[src/rtl/param_up_down_counter.sv]
// Parametrised up/down counter with modulus, wrap-or-saturate bounds,
// synchronous clear/load and registered terminal-count and wrap pulses.
module param_up_down_counter #(
  parameter int unsigned     WIDTH     = 8,
  parameter longint unsigned STEP      = 1,
  parameter longint unsigned MODULUS   = 256,
  parameter int unsigned     SATURATE  = 0,
  parameter longint unsigned RESET_VAL = 0
) (
  input  logic             clk,
  input  logic             rst,
  input  logic             en,
  input  logic             up,
  input  logic             clear,
  input  logic             load,
  input  logic [WIDTH-1:0] load_val,
  output logic [WIDTH-1:0] count,
  output logic             tc,
  output logic             wrap
);

  localparam int unsigned W1 = WIDTH + 1;
  localparam logic [WIDTH:0] MOD_X   = W1'(MODULUS);
  localparam logic [WIDTH:0] MAX_X   = W1'(MODULUS - 1);
  localparam logic [WIDTH:0] STEP_X  = W1'(STEP);
  localparam logic [WIDTH:0] RESET_X = W1'(RESET_VAL);

  if (WIDTH < 2 || WIDTH > 32 || MODULUS < 2 || MODULUS > (64'd1 << WIDTH) ||
      STEP < 1 || STEP >= MODULUS || RESET_VAL >= MODULUS || SATURATE > 1) begin : g_param_check
    $error("param_up_down_counter: illegal parameter combination");
  end

  // Count is held one bit wider than the port so sums never overflow.
  logic [WIDTH:0] count_q, count_d;
  logic           tc_q, tc_d;
  logic           wrap_q, wrap_d;
  logic [WIDTH:0] sum_x;
  logic [WIDTH:0] load_x;

  assign load_x = {1'b0, load_val};

  always_comb begin
    count_d = count_q;
    tc_d    = 1'b0;
    wrap_d  = 1'b0;
    sum_x   = count_q + STEP_X;
    if (clear) begin
      count_d = '0;
    end else if (load) begin
      count_d = (load_x < MOD_X) ? load_x : MAX_X;
    end else if (en) begin
      if (up) begin
        if (sum_x <= MAX_X) begin
          count_d = sum_x;
        end else begin
          wrap_d  = 1'b1;
          count_d = (SATURATE != 0) ? MAX_X : (sum_x - MOD_X);
        end
        tc_d = (count_d == MAX_X);
      end else begin
        if (count_q >= STEP_X) begin
          count_d = count_q - STEP_X;
        end else begin
          wrap_d  = 1'b1;
          count_d = (SATURATE != 0) ? '0 : (count_q + MOD_X - STEP_X);
        end
        tc_d = (count_d == '0);
      end
    end
  end

  always_ff @(posedge clk or negedge rst) begin
    if (!rst) begin
      count_q <= RESET_X;
      tc_q    <= 1'b0;
      wrap_q  <= 1'b0;
    end else begin
      count_q <= count_d;
      tc_q    <= tc_d;
      wrap_q  <= wrap_d;
    end
  end

  assign count = count_q[WIDTH-1:0];
  assign tc    = tc_q;
  assign wrap  = wrap_q;

endmodule

[config.mk]
export PLATFORM = ihp-sg13g2
export DESIGN_NAME = param_up_down_counter
export DESIGN_NICKNAME = d
export VERILOG_FILES = /design/src/rtl/param_up_down_counter.sv
export SDC_FILE = /design/constraint.sdc
export NUM_CORES = 1
export LEC_CHECK = 0
export BUFFER_PORTS_ARGS = -buffer_cell sg13g2_buf_2
export CAP_MARGIN = 20
export CELL_PAD_IN_SITES_DETAIL_PLACEMENT = 1
export CELL_PAD_IN_SITES_GLOBAL_PLACEMENT = 1
export CORE_UTILIZATION = 35
export CTS_BUF_LIST = sg13g2_buf_8
export DETAILED_ROUTE_END_ITERATION = 6
export GPL_ROUTABILITY_DRIVEN = 0
export PLACE_DENSITY_LB_ADDON = 0.08
export SLEW_MARGIN = 20
export SYNTH_ARGS = -nofsm -noshare
export SYNTH_HDL_FRONTEND = slang
export SYNTH_SLANG_ARGS = --single-unit
export TNS_END_PERCENT = 50
[constraint.sdc]
create_clock -name clk -period 1.3 [get_ports clk]
set_clock_uncertainty 0.15 [all_clocks]
set_input_delay 0.26 -clock clk [delete_from_list [all_inputs] [get_ports clk]]
set_output_delay 0.26 -clock clk [all_outputs]
set_load 0.005 [all_outputs]
==> flow_summary.html, run 1 <==
<table>
<tr><th>Metric</th><th>Value</th></tr>
<tr><th colspan="2">Placed design</th></tr>
<tr><td>Number of port buffers</td><td>23</td></tr>
<tr><td>DP Wirelength</td><td>2850 µm</td></tr>
<tr><td>Placed inst area</td><td>0.001677 mm²</td></tr>
<tr><td>Dpl cells</td><td>approximately 130</td></tr>
<tr><td>Placement Setup Slack</td><td>0.1041 ns</td></tr>
<tr><th colspan="2">Critical path</th></tr>
<tr><td>Maximum fanout count along the critical path</td><td>8</td></tr>
<tr><td>Worst path cell trace</td><td>buf_2 &gt; nor4_2 &gt; a22oi_1 &gt; o21ai_1 &gt; and4_1</td></tr>
<tr><td>Crit start category</td><td>flop</td></tr>
<tr><td>Top Family by Delay on Critical Path</td><td>simple AND/OR/NAND/NOR gates</td></tr>
<tr><td>Buffer and inverter count on the worst path</td><td>1</td></tr>
<tr><td>Kind of end point of the critical path</td><td>flop</td></tr>
<tr><td>Longest individual stage delay on the worst path</td><td>0.19 ns</td></tr>
<tr><td>Crit path required time</td><td>1.16 ns</td></tr>
<tr><td>Crit-path slowest cell</td><td>nor4_2</td></tr>
<tr><td>Critical path start-end classification</td><td>flop to flop</td></tr>
<tr><td>Arrival time at the worst endpoint</td><td>just over 1 ns</td></tr>
<tr><th colspan="2">Floorplanning</th></tr>
<tr><td>Core Rows</td><td>17</td></tr>
<tr><td>I/O Pins</td><td>24</td></tr>
<tr><td>Die ar.</td><td>0.01025 mm²</td></tr>
<tr><td>Tap cell instance count</td><td>0</td></tr>
<tr><td>Starting utilization of the core area</td><td>36.32%</td></tr>
<tr><td>Horizontal die dimension</td><td>101.2 µm</td></tr>
<tr><td>Core box area</td><td>roughly 0.0042 mm²</td></tr>
<tr><td>Die height</td><td>101.2 µm</td></tr>
<tr><th colspan="2">Clock tree</th></tr>
<tr><td>Max H-tree Level</td><td>1</td></tr>
<tr><td>CTS Buffer Depth</td><td>2</td></tr>
<tr><td>Clock tree from TritonCTS</td><td>done</td></tr>
<tr><td>Root buffer cell</td><td>buf_8</td></tr>
<tr><td>Buffer count from post-CTS setup fixing</td><td>0</td></tr>
<tr><td>Clock buffer count from CTS</td><td>3</td></tr>
<tr><td>Clock insertion delay at the later pin of the skew report</td><td>0.13 ns</td></tr>
<tr><td>CTS sink count</td><td>11</td></tr>
<tr><td>Clock-pin slew reported for the worst setup and hold paths after clock tree synthesis</td><td>0.03 ns</td></tr>
<tr><td>Total of hold buffers inserted after clock tree synthesis</td><td>0</td></tr>
<tr><th colspan="2">Yosys</th></tr>
<tr><td>Instance count of the mapped netlist</td><td>106</td></tr>
<tr><td>Synth Register Bits</td><td>11</td></tr>
<tr><td>Sequential element share of the synthesized area</td><td>35.11%</td></tr>
<tr><td>Post-Syn Nets</td><td>120</td></tr>
<tr><td>Syn Std Cell Area</td><td>0.001535 mm²</td></tr>
<tr><td>Synthesized area per cell</td><td>between 10 and 15 µm²</td></tr>
<tr><td>Number of synthesis warnings</td><td>1</td></tr>
<tr><td>Number of unique standard cell types used by synthesis</td><td>26</td></tr>
<tr><th colspan="2">Min path</th></tr>
<tr><td>Kind of path behind the tightest hold check</td><td>primary input to flop</td></tr>
<tr><th colspan="2">Layout</th></tr>
<tr><td>Layout Cells excl Fill</td><td>roughly 130</td></tr>
<tr><td>Number of filler cells placed in the layout</td><td>324</td></tr>
<tr><td>Util after Layout</td><td>41.48%</td></tr>
<tr><td>Highest-count cells in the layout ignoring fill and taps</td><td>24 x buf_2, 11 x dfrbpq_1, 10 x buf_1</td></tr>
<tr><td>Fraction of layout instances using a drive strength above 1</td><td>a little under a quarter</td></tr>
<tr><td>Nets@finish</td><td>between 100 and 150</td></tr>
<tr><td>Number of diodes</td><td>0</td></tr>
<tr><td>Most common cell after layout, fill and taps aside</td><td>buf_2</td></tr>
<tr><td>Layout Cell Area excl Fill</td><td>0.001753 mm²</td></tr>
<tr><td>Area growth from synthesis to layout</td><td>14.18%</td></tr>
<tr><th colspan="2">Routing</th></tr>
<tr><td>DRC</td><td>0</td></tr>
<tr><td>Via density per instance</td><td>about 6.4</td></tr>
<tr><td>DRT Pass-1 Iters</td><td>4</td></tr>
<tr><td>Average wire per standard cell</td><td>27.23 µm</td></tr>
<tr><td>Detailed Route Iter0 Violations</td><td>approximately 60</td></tr>
<tr><td>Via count</td><td>between 800 and 900</td></tr>
<tr><td>Count of antenna-violating nets left after detailed routing</td><td>0</td></tr>
<tr><td>Wire length reported by the detailed router</td><td>approximately 3600 µm</td></tr>
<tr><th colspan="2">STA</th></tr>
<tr><td>Final count of pins violating max slew</td><td>0</td></tr>
<tr><td>Final setup violation count</td><td>0</td></tr>
<tr><td>RSZ-0062 raised after global routing</td><td>no</td></tr>
<tr><td>Post-route worst hold slack</td><td>0.1575 ns</td></tr>
<tr><td>Number of max-fanout violations in the final report</td><td>0</td></tr>
<tr><td>Count of endpoints failing hold in the final timing report</td><td>0</td></tr>
<tr><td>Relative slew margins</td><td>91.44%</td></tr>
<tr><td>Crit share post-route</td><td>88.54%</td></tr>
<tr><td>Achievable frequency</td><td>roughly 870 MHz</td></tr>
<tr><td>Period minus WS final</td><td>1.151 ns</td></tr>
<tr><td>Final TNS setup</td><td>0 ns</td></tr>
<tr><td>Worst setup margin</td><td>around 0.15 ns</td></tr>
<tr><td>Transition time of the tightest slew-check pin</td><td>0.2146 ns</td></tr>
<tr><th colspan="2">Global route</th></tr>
<tr><td>Antenna violations before repair</td><td>0</td></tr>
<tr><td>GR Util All Layers</td><td>~5.3%</td></tr>
<tr><td>Wire length of the first global-routing pass</td><td>about 6100 µm</td></tr>
<tr><td>Pin count of the biggest net entering global routing</td><td>9</td></tr>
<tr><td>GRT Residual Overflow</td><td>0</td></tr>
<tr><td>Number of global-route vias before repair</td><td>951</td></tr>
<tr><th colspan="2">Power and ir drop</th></tr>
<tr><td>Worst IR drop on VDD</td><td>0.004274 V</td></tr>
<tr><td>Pwr Density</td><td>between 500 and 600 mW/mm²</td></tr>
<tr><td>Sum of internal, switching and leakage power</td><td>around 900 µW</td></tr>
<tr><td>Leakage</td><td>about 150 nW</td></tr>
<tr><th colspan="2">Outcome</th></tr>
<tr><td>Run status</td><td>finished, final reports clean</td></tr>
<tr><th colspan="2">Run</th></tr>
<tr><td>Number of max-cap violations</td><td>0</td></tr>
</table>
## worst register-to-register path, stage by stage, from the launching register on
cell and delay, ns:
dfrbpq_1 0.18, buf_2 0.12, nor4_2 0.19, a22oi_1 0.13
o21ai_1 0.10, and4_1 0.16
## cell type report
| class | instances | area (µm²) | share of cell area [%] |
|---|---|---|---|
| multi-input combinational | 76 | 814.7 | 46.48 |
| sequential | 11 | 538.9 | 30.75 |
| timing repair buffer | 34 | 290.3 | 16.56 |
| clock buffer | 3 | 70.76 | 4.037 |
| inverter | 6 | 32.66 | 1.863 |
| clock inverter | 1 | 5.443 | 0.3106 |
## per-layer routing
metal / wire [µm] / track usage (%) / up-vias
Metal2: 1967 / 14.04 / 383
Metal3: 1515 / 7.847 / 15
Metal4: 81 / 0.1418 / 2
Metal1: - / - / 438
Metal5: 3 / 0 / -
## synth_stat cells, drive strengths merged
cell type  number  share of area [%]
a21oi           5                3.0
a22oi           8                5.7
and2            2                1.2
and3            3                2.5
and4            4                3.8
buf            13                9.7
dfrbpq         11                 35
inv             6                2.1
mux2            1                1.2
nand2           6                2.8
nand2b          1               0.59
nand3           9                5.3
nand3b          1               0.83
nor2            7                3.3
nor2b           3                1.8
nor3            3                1.8
nor4            5                5.0
o21ai           7                4.1
or3             1               0.83
or4             6                5.7
xnor2           1               0.95
xor2            3                2.8
## cell families after synthesis
kind of cell	Yosys count	share of synthesized area, %
buffers and inverters	19	11.82
AOI/OAI and AO/OA	20	12.75
DFF	11	35.11
xor gates and xnor gates	4	3.783
and+or+nand+nor	51	35.35
muxes	1	1.182
## report_power, final
| part | switching, mW | internal [mW] | total [mW] |
|---|---|---|---|
| clock network | 0.0893 | 0.172 | 0.262 |
| registers | 0.0138 | 0.483 | 0.497 |
| logic | 0.0801 | 0.0635 | 0.144 |
## worst paths after layout
kind	start	to	slack [ns]	cells after the start
setup / recovery	count_q[2]$_DFFE_PN0P_	count_q[4]$_DFFE_PN0P_	0.15	5
max in group asynchronous	rst	count_q[0]$_DFFE_PN0P_	0.58	2
hold reg to reg	count_q[8]$_DFFE_PN0P_	count_q[8]$_DFFE_PN0P_	0.17	1
setup reg to reg	count_q[2]$_DFFE_PN0P_	count_q[4]$_DFFE_PN0P_	0.15	5
hold / removal	load_val[0]	count_q[0]$_DFFE_PN0P_	0.16	3
min in group asynchronous	rst	count_q[6]$_DFFE_PN0P_	0.23	1
## registers in the layout, indices dropped and copies added, names as in the netlist
name / cells
count_q: 9
wrap: 1
tc: 1
## timing repair
item                       CTS  global route
hold endpoints to repair     0             0
setup endpoints to repair    0             1
gates resized for setup      0             0
Power figures use the tool's default switching activity.
==> inputs of run 2 (changes only) <==
CORE_AREA = 18 18 81 84   (was default)
CORE_UTILIZATION = default   (was 35)
DIE_AREA = 0 0 99 102   (was default)
==> flow_summary.html, run 2 (synthesis results as in run 1) <==
<table>
<tr><th>Metric</th><th>Value</th></tr>
<tr><th colspan="2">Outcome</th></tr>
<tr><td>Run status</td><td>finished, final reports clean</td></tr>
<tr><th colspan="2">Clock tree</th></tr>
<tr><td>Max H-tree Level</td><td>1</td></tr>
<tr><td>Clock buffer count from CTS</td><td>3</td></tr>
<tr><td>CTS sink count</td><td>11</td></tr>
<tr><td>Clock tree from TritonCTS</td><td>done</td></tr>
<tr><td>Total of hold buffers inserted after clock tree synthesis</td><td>0</td></tr>
<tr><td>CTS Buffer Depth</td><td>2</td></tr>
<tr><td>Root buffer cell</td><td>buf_8</td></tr>
<tr><td>Buffer count from post-CTS setup fixing</td><td>0</td></tr>
<tr><td>Clock-pin slew reported for the worst setup and hold paths after clock tree synthesis</td><td>approximately 0.03 ns</td></tr>
<tr><td>Clock insertion delay at the later pin of the skew report</td><td>0.13 ns</td></tr>
<tr><th colspan="2">Critical path</th></tr>
<tr><td>Critical path start-end classification</td><td>flop to flop</td></tr>
<tr><td>Top Family by Delay on Critical Path</td><td>simple AND/OR/NAND/NOR gates</td></tr>
<tr><td>Worst reg-to-reg path cell count</td><td>5</td></tr>
<tr><td>Longest individual stage delay on the worst path</td><td>0.21 ns</td></tr>
<tr><td>Arrival time at the worst endpoint</td><td>1.06 ns</td></tr>
<tr><td>Internal reg-to-reg setup slack</td><td>0.1 ns</td></tr>
<tr><td>Buffer and inverter count on the worst path</td><td>1</td></tr>
<tr><td>Crit start category</td><td>flop</td></tr>
<tr><td>Crit path required time</td><td>1.16 ns</td></tr>
<tr><td>Crit-path slowest cell</td><td>dfrbpq_1</td></tr>
<tr><td>Maximum fanout count along the critical path</td><td>6</td></tr>
<tr><td>Kind of end point of the critical path</td><td>flop</td></tr>
<tr><td>R2r endpoint</td><td>count_q[4]$_DFFE_PN0P_</td></tr>
<tr><td>Reg-to-reg startpoint</td><td>count_q[2]$_DFFE_PN0P_</td></tr>
<tr><td>Worst path cell trace</td><td>buf_2 &gt; nor4_2 &gt; a22oi_1 &gt; o21ai_1 &gt; and4_1</td></tr>
<tr><th colspan="2">Floorplanning</th></tr>
<tr><td>Horizontal die dimension</td><td>99 µm</td></tr>
<tr><td>Die height</td><td>102 µm</td></tr>
<tr><td>Starting utilization of the core area</td><td>between 30% and 40%</td></tr>
<tr><td>I/O Pins</td><td>24</td></tr>
<tr><td>Tap cell instance count</td><td>0</td></tr>
<tr><td>Core Rows</td><td>17</td></tr>
<tr><td>Die ar.</td><td>0.01010 mm²</td></tr>
<tr><td>Core box area</td><td>0.004010 mm²</td></tr>
<tr><th colspan="2">STA</th></tr>
<tr><td>Final setup violation count</td><td>0</td></tr>
<tr><td>Relative slew margins</td><td>90.99%</td></tr>
<tr><td>Period minus WS final</td><td>about 1.2 ns</td></tr>
<tr><td>RSZ-0062 raised after global routing</td><td>no</td></tr>
<tr><td>Post-route worst hold slack</td><td>0.1637 ns</td></tr>
<tr><td>Crit share post-route</td><td>92.39%</td></tr>
<tr><td>Achievable frequency</td><td>832.6 MHz</td></tr>
<tr><td>Count of endpoints failing hold in the final timing report</td><td>0</td></tr>
<tr><td>Number of max-fanout violations in the final report</td><td>0</td></tr>
<tr><td>Transition time of the tightest slew-check pin</td><td>0.2259 ns</td></tr>
<tr><td>Final count of pins violating max slew</td><td>0</td></tr>
<tr><td>Final TNS setup</td><td>0 ns</td></tr>
<tr><th colspan="2">Routing</th></tr>
<tr><td>Average wire per standard cell</td><td>between 20 and 30 µm</td></tr>
<tr><td>Via density per instance</td><td>roughly 6.5</td></tr>
<tr><td>DRT Pass-1 Iters</td><td>4</td></tr>
<tr><td>Detailed Route Iter0 Violations</td><td>a little over 50</td></tr>
<tr><td>Via count</td><td>roughly 860</td></tr>
<tr><td>DRC</td><td>0</td></tr>
<tr><td>Wire length reported by the detailed router</td><td>around 3700 µm</td></tr>
<tr><td>Count of antenna-violating nets left after detailed routing</td><td>0</td></tr>
<tr><th colspan="2">Layout</th></tr>
<tr><td>Number of flip-flops in the largest register</td><td>9</td></tr>
<tr><td>Highest-count cells in the layout ignoring fill and taps</td><td>24 x buf_2, 11 x dfrbpq_1, 10 x buf_1</td></tr>
<tr><td>Number of diodes</td><td>0</td></tr>
<tr><td>Area growth from synthesis to layout</td><td>14.18%</td></tr>
<tr><td>Number of filler cells placed in the layout</td><td>308</td></tr>
<tr><td>Register name with the most flops</td><td>count_q</td></tr>
<tr><td>Most common cell after layout, fill and taps aside</td><td>buf_2</td></tr>
<tr><td>Fraction of layout instances using a drive strength above 1</td><td>a little under a quarter</td></tr>
<tr><td>Nets@finish</td><td>146</td></tr>
<tr><th colspan="2">Min path</th></tr>
<tr><td>Hold path start</td><td>load_val[0]</td></tr>
<tr><td>Hold Crit Endpoint</td><td>count_q[0]$_DFFE_PN0P_</td></tr>
<tr><td>Kind of path behind the tightest hold check</td><td>primary input to flop</td></tr>
<tr><td>Number of stages on the worst hold path</td><td>3</td></tr>
<tr><th colspan="2">Power and ir drop</th></tr>
<tr><td>Switching power share of the total</td><td>20.61%</td></tr>
<tr><td>Worst IR drop on VDD</td><td>0.005564 V</td></tr>
<tr><td>Combinational share of power</td><td>16.1%</td></tr>
<tr><td>Leakage</td><td>135.0 nW</td></tr>
<tr><td>Part of the power in the clock network</td><td>28.9%</td></tr>
<tr><td>NetSw</td><td>between 150 and 200 µW</td></tr>
<tr><td>Sequential power share</td><td>a little under three fifths</td></tr>
<tr><td>Pwr Density</td><td>516.8 mW/mm²</td></tr>
<tr><td>Internal power contribution</td><td>719.1 µW</td></tr>
<tr><th colspan="2">Global route</th></tr>
<tr><td>Antenna violations before repair</td><td>0</td></tr>
<tr><td>GRT Residual Overflow</td><td>0</td></tr>
<tr><td>Number of global-route vias before repair</td><td>903</td></tr>
<tr><td>Pin count of the biggest net entering global routing</td><td>9</td></tr>
<tr><td>GR Util All Layers</td><td>under 10%</td></tr>
<tr><td>Wire length of the first global-routing pass</td><td>around 6000 µm</td></tr>
<tr><th colspan="2">Run</th></tr>
<tr><td>Number of max-cap violations</td><td>0</td></tr>
<tr><th colspan="2">Placed design</th></tr>
<tr><td>Number of port buffers</td><td>23</td></tr>
<tr><td>DP Wirelength</td><td>2844 µm</td></tr>
</table>
## run 2: cell type report
cell class | instances | area (µm²) | area share [%]
clock buffer | 3 | 70.76 | 4.037
clock inverter | 1 | 5.443 | 0.3106
multi-input combinational | 76 | 814.7 | 46.48
inverter | 6 | 32.66 | 1.863
sequential | 11 | 538.9 | 30.75
timing repair buffer | 34 | 290.3 | 16.56
## run 2: repair_timing
action	in CTS	in global routing
gates resized for setup	0	0
endpoints found under the hold margin	0	0
setup endpoints to repair	0	1
## run 2: power groups by stage
stage               Combinational, mW  Sequential, mW  Clock (mW)
floorplan                      0.0907           0.504           0
global placement                0.142           0.502           0
detailed placement              0.145           0.502           0
CTS                             0.146           0.498       0.269
global route                    0.162           0.501       0.282
finish                          0.146           0.499       0.261
## run 2: routing by layer
layer,track usage (%),wire length (µm),part of all wire [%],up-vias
Metal5,0,0,0,-
Metal4,0,69,1.9,0
Metal3,7.544,1477,40,15
Metal2,14.95,2129,58,402
Metal1,-,-,-,441
## run 2: worst max path at each step
stage                           start                     end  slack (ns)  cells after the start
6_report       count_q[2]$_DFFE_PN0P_  count_q[4]$_DFFE_PN0P_         0.1                      5
2_1_floorplan  count_q[2]$_DFFE_PN0P_          wrap$_DFF_PN0_        0.17                      4
3_3_place_gp   count_q[2]$_DFFE_PN0P_  count_q[4]$_DFFE_PN0P_        0.10                      5
5_1_grt        count_q[2]$_DFFE_PN0P_  count_q[4]$_DFFE_PN0P_        0.02                      5
3_5_place_dp   count_q[2]$_DFFE_PN0P_  count_q[4]$_DFFE_PN0P_        0.08                      5
4_1_cts        count_q[2]$_DFFE_PN0P_  count_q[4]$_DFFE_PN0P_        0.08                      5
## run 2: metrics by stage
stage	std cells	util [%]	total power [mW]	cell area, µm²	setup slack [ns]
final	131	43.71	0.9059	1753	0.09894
after global routing	131	43.71	0.9455	1753	0.02235
after CTS	131	43.71	0.9131	1753	0.07922
after detailed placement	127	41.81	0.6467	1677	0.08268
after global placement	127	41.81	0.6444	1677	0.1009
after floorplan	106	-	0.5948	1535	0.1741
## run 2: worst register-to-register path, delay by kind of cell (launching register included)
kind | cells | stage delay (ns)
flip-flops | 1 | 0.21
AND/OR/NAND/NOR | 2 | 0.36
AO/OA/AOI/OAI | 2 | 0.24
buffers and inverters | 1 | 0.13
==> inputs of run 3 (changes only) <==
CORE_AREA = 35 35 98 101   (was 18 18 81 84)
DIE_AREA = 0 0 133 136   (was 0 0 99 102)
RECOVER_POWER = 50   (was default)
SETUP_SLACK_MARGIN = 0.1   (was default)
==> flow_summary.html, run 3 (synthesis results as in run 1) <==
<table>
<tr><th>Metric</th><th>Value</th></tr>
<tr><th colspan="2">Routing</th></tr>
<tr><td>Average wire per standard cell</td><td>30.32 µm</td></tr>
<tr><td>Count of antenna-violating nets left after detailed routing</td><td>0</td></tr>
<tr><td>DRC</td><td>0</td></tr>
<tr><td>Via density per instance</td><td>6.211</td></tr>
<tr><td>DRT Pass-1 Iters</td><td>3</td></tr>
<tr><td>Wire length reported by the detailed router</td><td>4033 µm</td></tr>
<tr><td>Via count</td><td>826</td></tr>
<tr><td>Detailed Route Iter0 Violations</td><td>33</td></tr>
<tr><th colspan="2">Global route</th></tr>
<tr><td>Wire length of the first global-routing pass</td><td>just over 6000 µm</td></tr>
<tr><td>Antenna violations before repair</td><td>0</td></tr>
<tr><td>Pin count of the biggest net entering global routing</td><td>9</td></tr>
<tr><td>GRT Residual Overflow</td><td>0</td></tr>
<tr><td>Number of global-route vias before repair</td><td>911</td></tr>
<tr><td>GR Util All Layers</td><td>2.972%</td></tr>
<tr><th colspan="2">Clock tree</th></tr>
<tr><td>CTS Buffer Depth</td><td>2</td></tr>
<tr><td>Clock-pin slew reported for the worst setup and hold paths after clock tree synthesis</td><td>0.03 ns</td></tr>
<tr><td>Max H-tree Level</td><td>1</td></tr>
<tr><td>Root buffer cell</td><td>buf_8</td></tr>
<tr><td>CTS sink count</td><td>11</td></tr>
<tr><td>Clock tree from TritonCTS</td><td>done</td></tr>
<tr><td>Clock insertion delay at the later pin of the skew report</td><td>0.13 ns</td></tr>
<tr><td>Clock buffer count from CTS</td><td>3</td></tr>
<tr><td>Buffer count from post-CTS setup fixing</td><td>0</td></tr>
<tr><th colspan="2">Floorplanning</th></tr>
<tr><td>Tap cell instance count</td><td>0</td></tr>
<tr><td>Die ar.</td><td>0.01809 mm²</td></tr>
<tr><td>I/O Pins</td><td>24</td></tr>
<tr><td>Starting utilization of the core area</td><td>40.36%</td></tr>
<tr><td>Horizontal die dimension</td><td>133 µm</td></tr>
<tr><td>Die height</td><td>around 140 µm</td></tr>
<tr><td>Core box area</td><td>0.003803 mm²</td></tr>
<tr><td>Core Rows</td><td>16</td></tr>
<tr><th colspan="2">STA</th></tr>
<tr><td>Number of max-fanout violations in the final report</td><td>0</td></tr>
<tr><td>Relative slew margins</td><td>a little over 90%</td></tr>
<tr><td>Transition time of the tightest slew-check pin</td><td>0.2018 ns</td></tr>
<tr><td>Worst setup margin</td><td>0.1587 ns</td></tr>
<tr><td>Count of endpoints failing hold in the final timing report</td><td>0</td></tr>
<tr><td>Final setup violation count</td><td>0</td></tr>
<tr><td>RSZ-0062 raised after global routing</td><td>yes</td></tr>
<tr><td>Period minus WS final</td><td>1.141 ns</td></tr>
<tr><td>Achievable frequency</td><td>876.2 MHz</td></tr>
<tr><td>Crit share post-route</td><td>between 80% and 90%</td></tr>
<tr><td>Final TNS setup</td><td>0 ns</td></tr>
<tr><td>Final count of pins violating max slew</td><td>0</td></tr>
<tr><th colspan="2">Critical path</th></tr>
<tr><td>Arrival time at the worst endpoint</td><td>approximately 0.99 ns</td></tr>
<tr><td>Crit path required time</td><td>about 1.2 ns</td></tr>
<tr><td>Internal reg-to-reg setup slack</td><td>0.16 ns</td></tr>
<tr><td>Kind of end point of the critical path</td><td>flop</td></tr>
<tr><td>Critical path start-end classification</td><td>flop to flop</td></tr>
<tr><td>Worst reg-to-reg path cell count</td><td>5</td></tr>
<tr><td>Startpoint of the most critical setup path</td><td>count_q[3]$_DFFE_PN0P_</td></tr>
<tr><td>Maximum fanout count along the critical path</td><td>8</td></tr>
<tr><td>Reg-to-reg startpoint</td><td>count_q[3]$_DFFE_PN0P_</td></tr>
<tr><td>Destination of the critical timing path</td><td>tc$_DFF_PN0_</td></tr>
<tr><td>Crit start category</td><td>flop</td></tr>
<tr><td>R2r endpoint</td><td>tc$_DFF_PN0_</td></tr>
<tr><th colspan="2">Layout</th></tr>
<tr><td>Nets@finish</td><td>148</td></tr>
<tr><td>Fraction of layout instances using a drive strength above 1</td><td>20.30%</td></tr>
<tr><td>Area growth from synthesis to layout</td><td>15.72%</td></tr>
<tr><td>Number of flip-flops in the largest register</td><td>9</td></tr>
<tr><td>Number of filler cells placed in the layout</td><td>approximately 280</td></tr>
<tr><td>Register name with the most flops</td><td>count_q</td></tr>
<tr><td>Most common cell after layout, fill and taps aside</td><td>buf_2</td></tr>
<tr><td>Highest-count cells in the layout ignoring fill and taps</td><td>18 x buf_2, 17 x buf_1, 10 x dfrbpq_1</td></tr>
<tr><td>Number of diodes</td><td>0</td></tr>
<tr><th colspan="2">Placed design</th></tr>
<tr><td>Number of port buffers</td><td>23</td></tr>
<tr><td>DP Wirelength</td><td>roughly 3300 µm</td></tr>
<tr><td>Placement Setup Slack</td><td>0.1149 ns</td></tr>
<tr><th colspan="2">Outcome</th></tr>
<tr><td>Run status</td><td>finished, final reports clean</td></tr>
<tr><th colspan="2">Power and ir drop</th></tr>
<tr><td>Leakage</td><td>121.0 nW</td></tr>
<tr><td>Pwr Density</td><td>511.1 mW/mm²</td></tr>
<tr><td>Worst IR drop on VDD</td><td>0.002391 V</td></tr>
<tr><th colspan="2">Min path</th></tr>
<tr><td>Kind of path behind the tightest hold check</td><td>primary input to flop</td></tr>
<tr><th colspan="2">Run</th></tr>
<tr><td>Number of max-cap violations</td><td>0</td></tr>
</table>
run 3: routing by layer:
layer	up-vias	GRT usage [%]	wire length, µm
Metal5	-	0	0
Metal4	0	0	29
Metal3	10	4.632	1678
Metal2	372	7.606	2324
Metal1	444	-	-
run 3: stage by stage:
stage | power (mW) | utilization, % | hold slack (ns) | instance area [µm²] | std cells
after floorplan | 0.5948 | - | 0.1395 | 1535 | 106
after global placement | 0.6460 | 44.47 | 0.1591 | 1691 | 129
after detailed placement | 0.6502 | 44.47 | 0.1615 | 1691 | 129
after CTS | 0.9133 | 46.47 | 0.1562 | 1767 | 133
after global routing | 0.9433 | 46.71 | 0.1786 | 1776 | 133
final | 0.9079 | 46.71 | 0.1619 | 1776 | 133
run 3: how the worst min path moves through the flow:
stage,from,endpoint,slack [ns],cells after the start
after floorplan,count_q[8]$_DFFE_PN0P_,count_q[8]$_DFFE_PN0P_,0.14,1
final,load_val[0],count_q[0]$_DFFE_PN0P_,0.16,3
after detailed placement,count_q[8]$_DFFE_PN0P_,count_q[8]$_DFFE_PN0P_,0.16,1
after global routing,load_val[0],count_q[0]$_DFFE_PN0P_,0.18,3
after global placement,count_q[8]$_DFFE_PN0P_,count_q[8]$_DFFE_PN0P_,0.16,1
after CTS,load_val[0],count_q[0]$_DFFE_PN0P_,0.16,3
run 3: where the power goes:
part           internal [mW]  total (mW)  switching (mW)
clock                  0.172       0.261          0.0889
sequential             0.484       0.498          0.0142
combinational         0.0647       0.148          0.0836
total                  0.721       0.908           0.187
run 3: final cells by class:
type	count	area [µm²]	area share (%)
multi-input cells	76	825.6	46.48
clock buffers	3	70.76	3.984
inverters	6	32.66	1.839
repair buffers	36	301.2	16.96
clock inverters	1	5.443	0.3064
flip-flops and latches	11	540.7	30.44
run 3: repair_timing:
action,4_1_cts,5_1_grt
resized for setup,0,3
hold buffers,0,0
setup endpoints to repair,0,7
run 3: worst max-delay path: stages (launching register included):
cell,delay [ns]
dfrbpq_1,0.17
buf_1,0.15
or3_1,0.20
nor4_2,0.16
nand2_1,0.10
a21oi_1,0.08
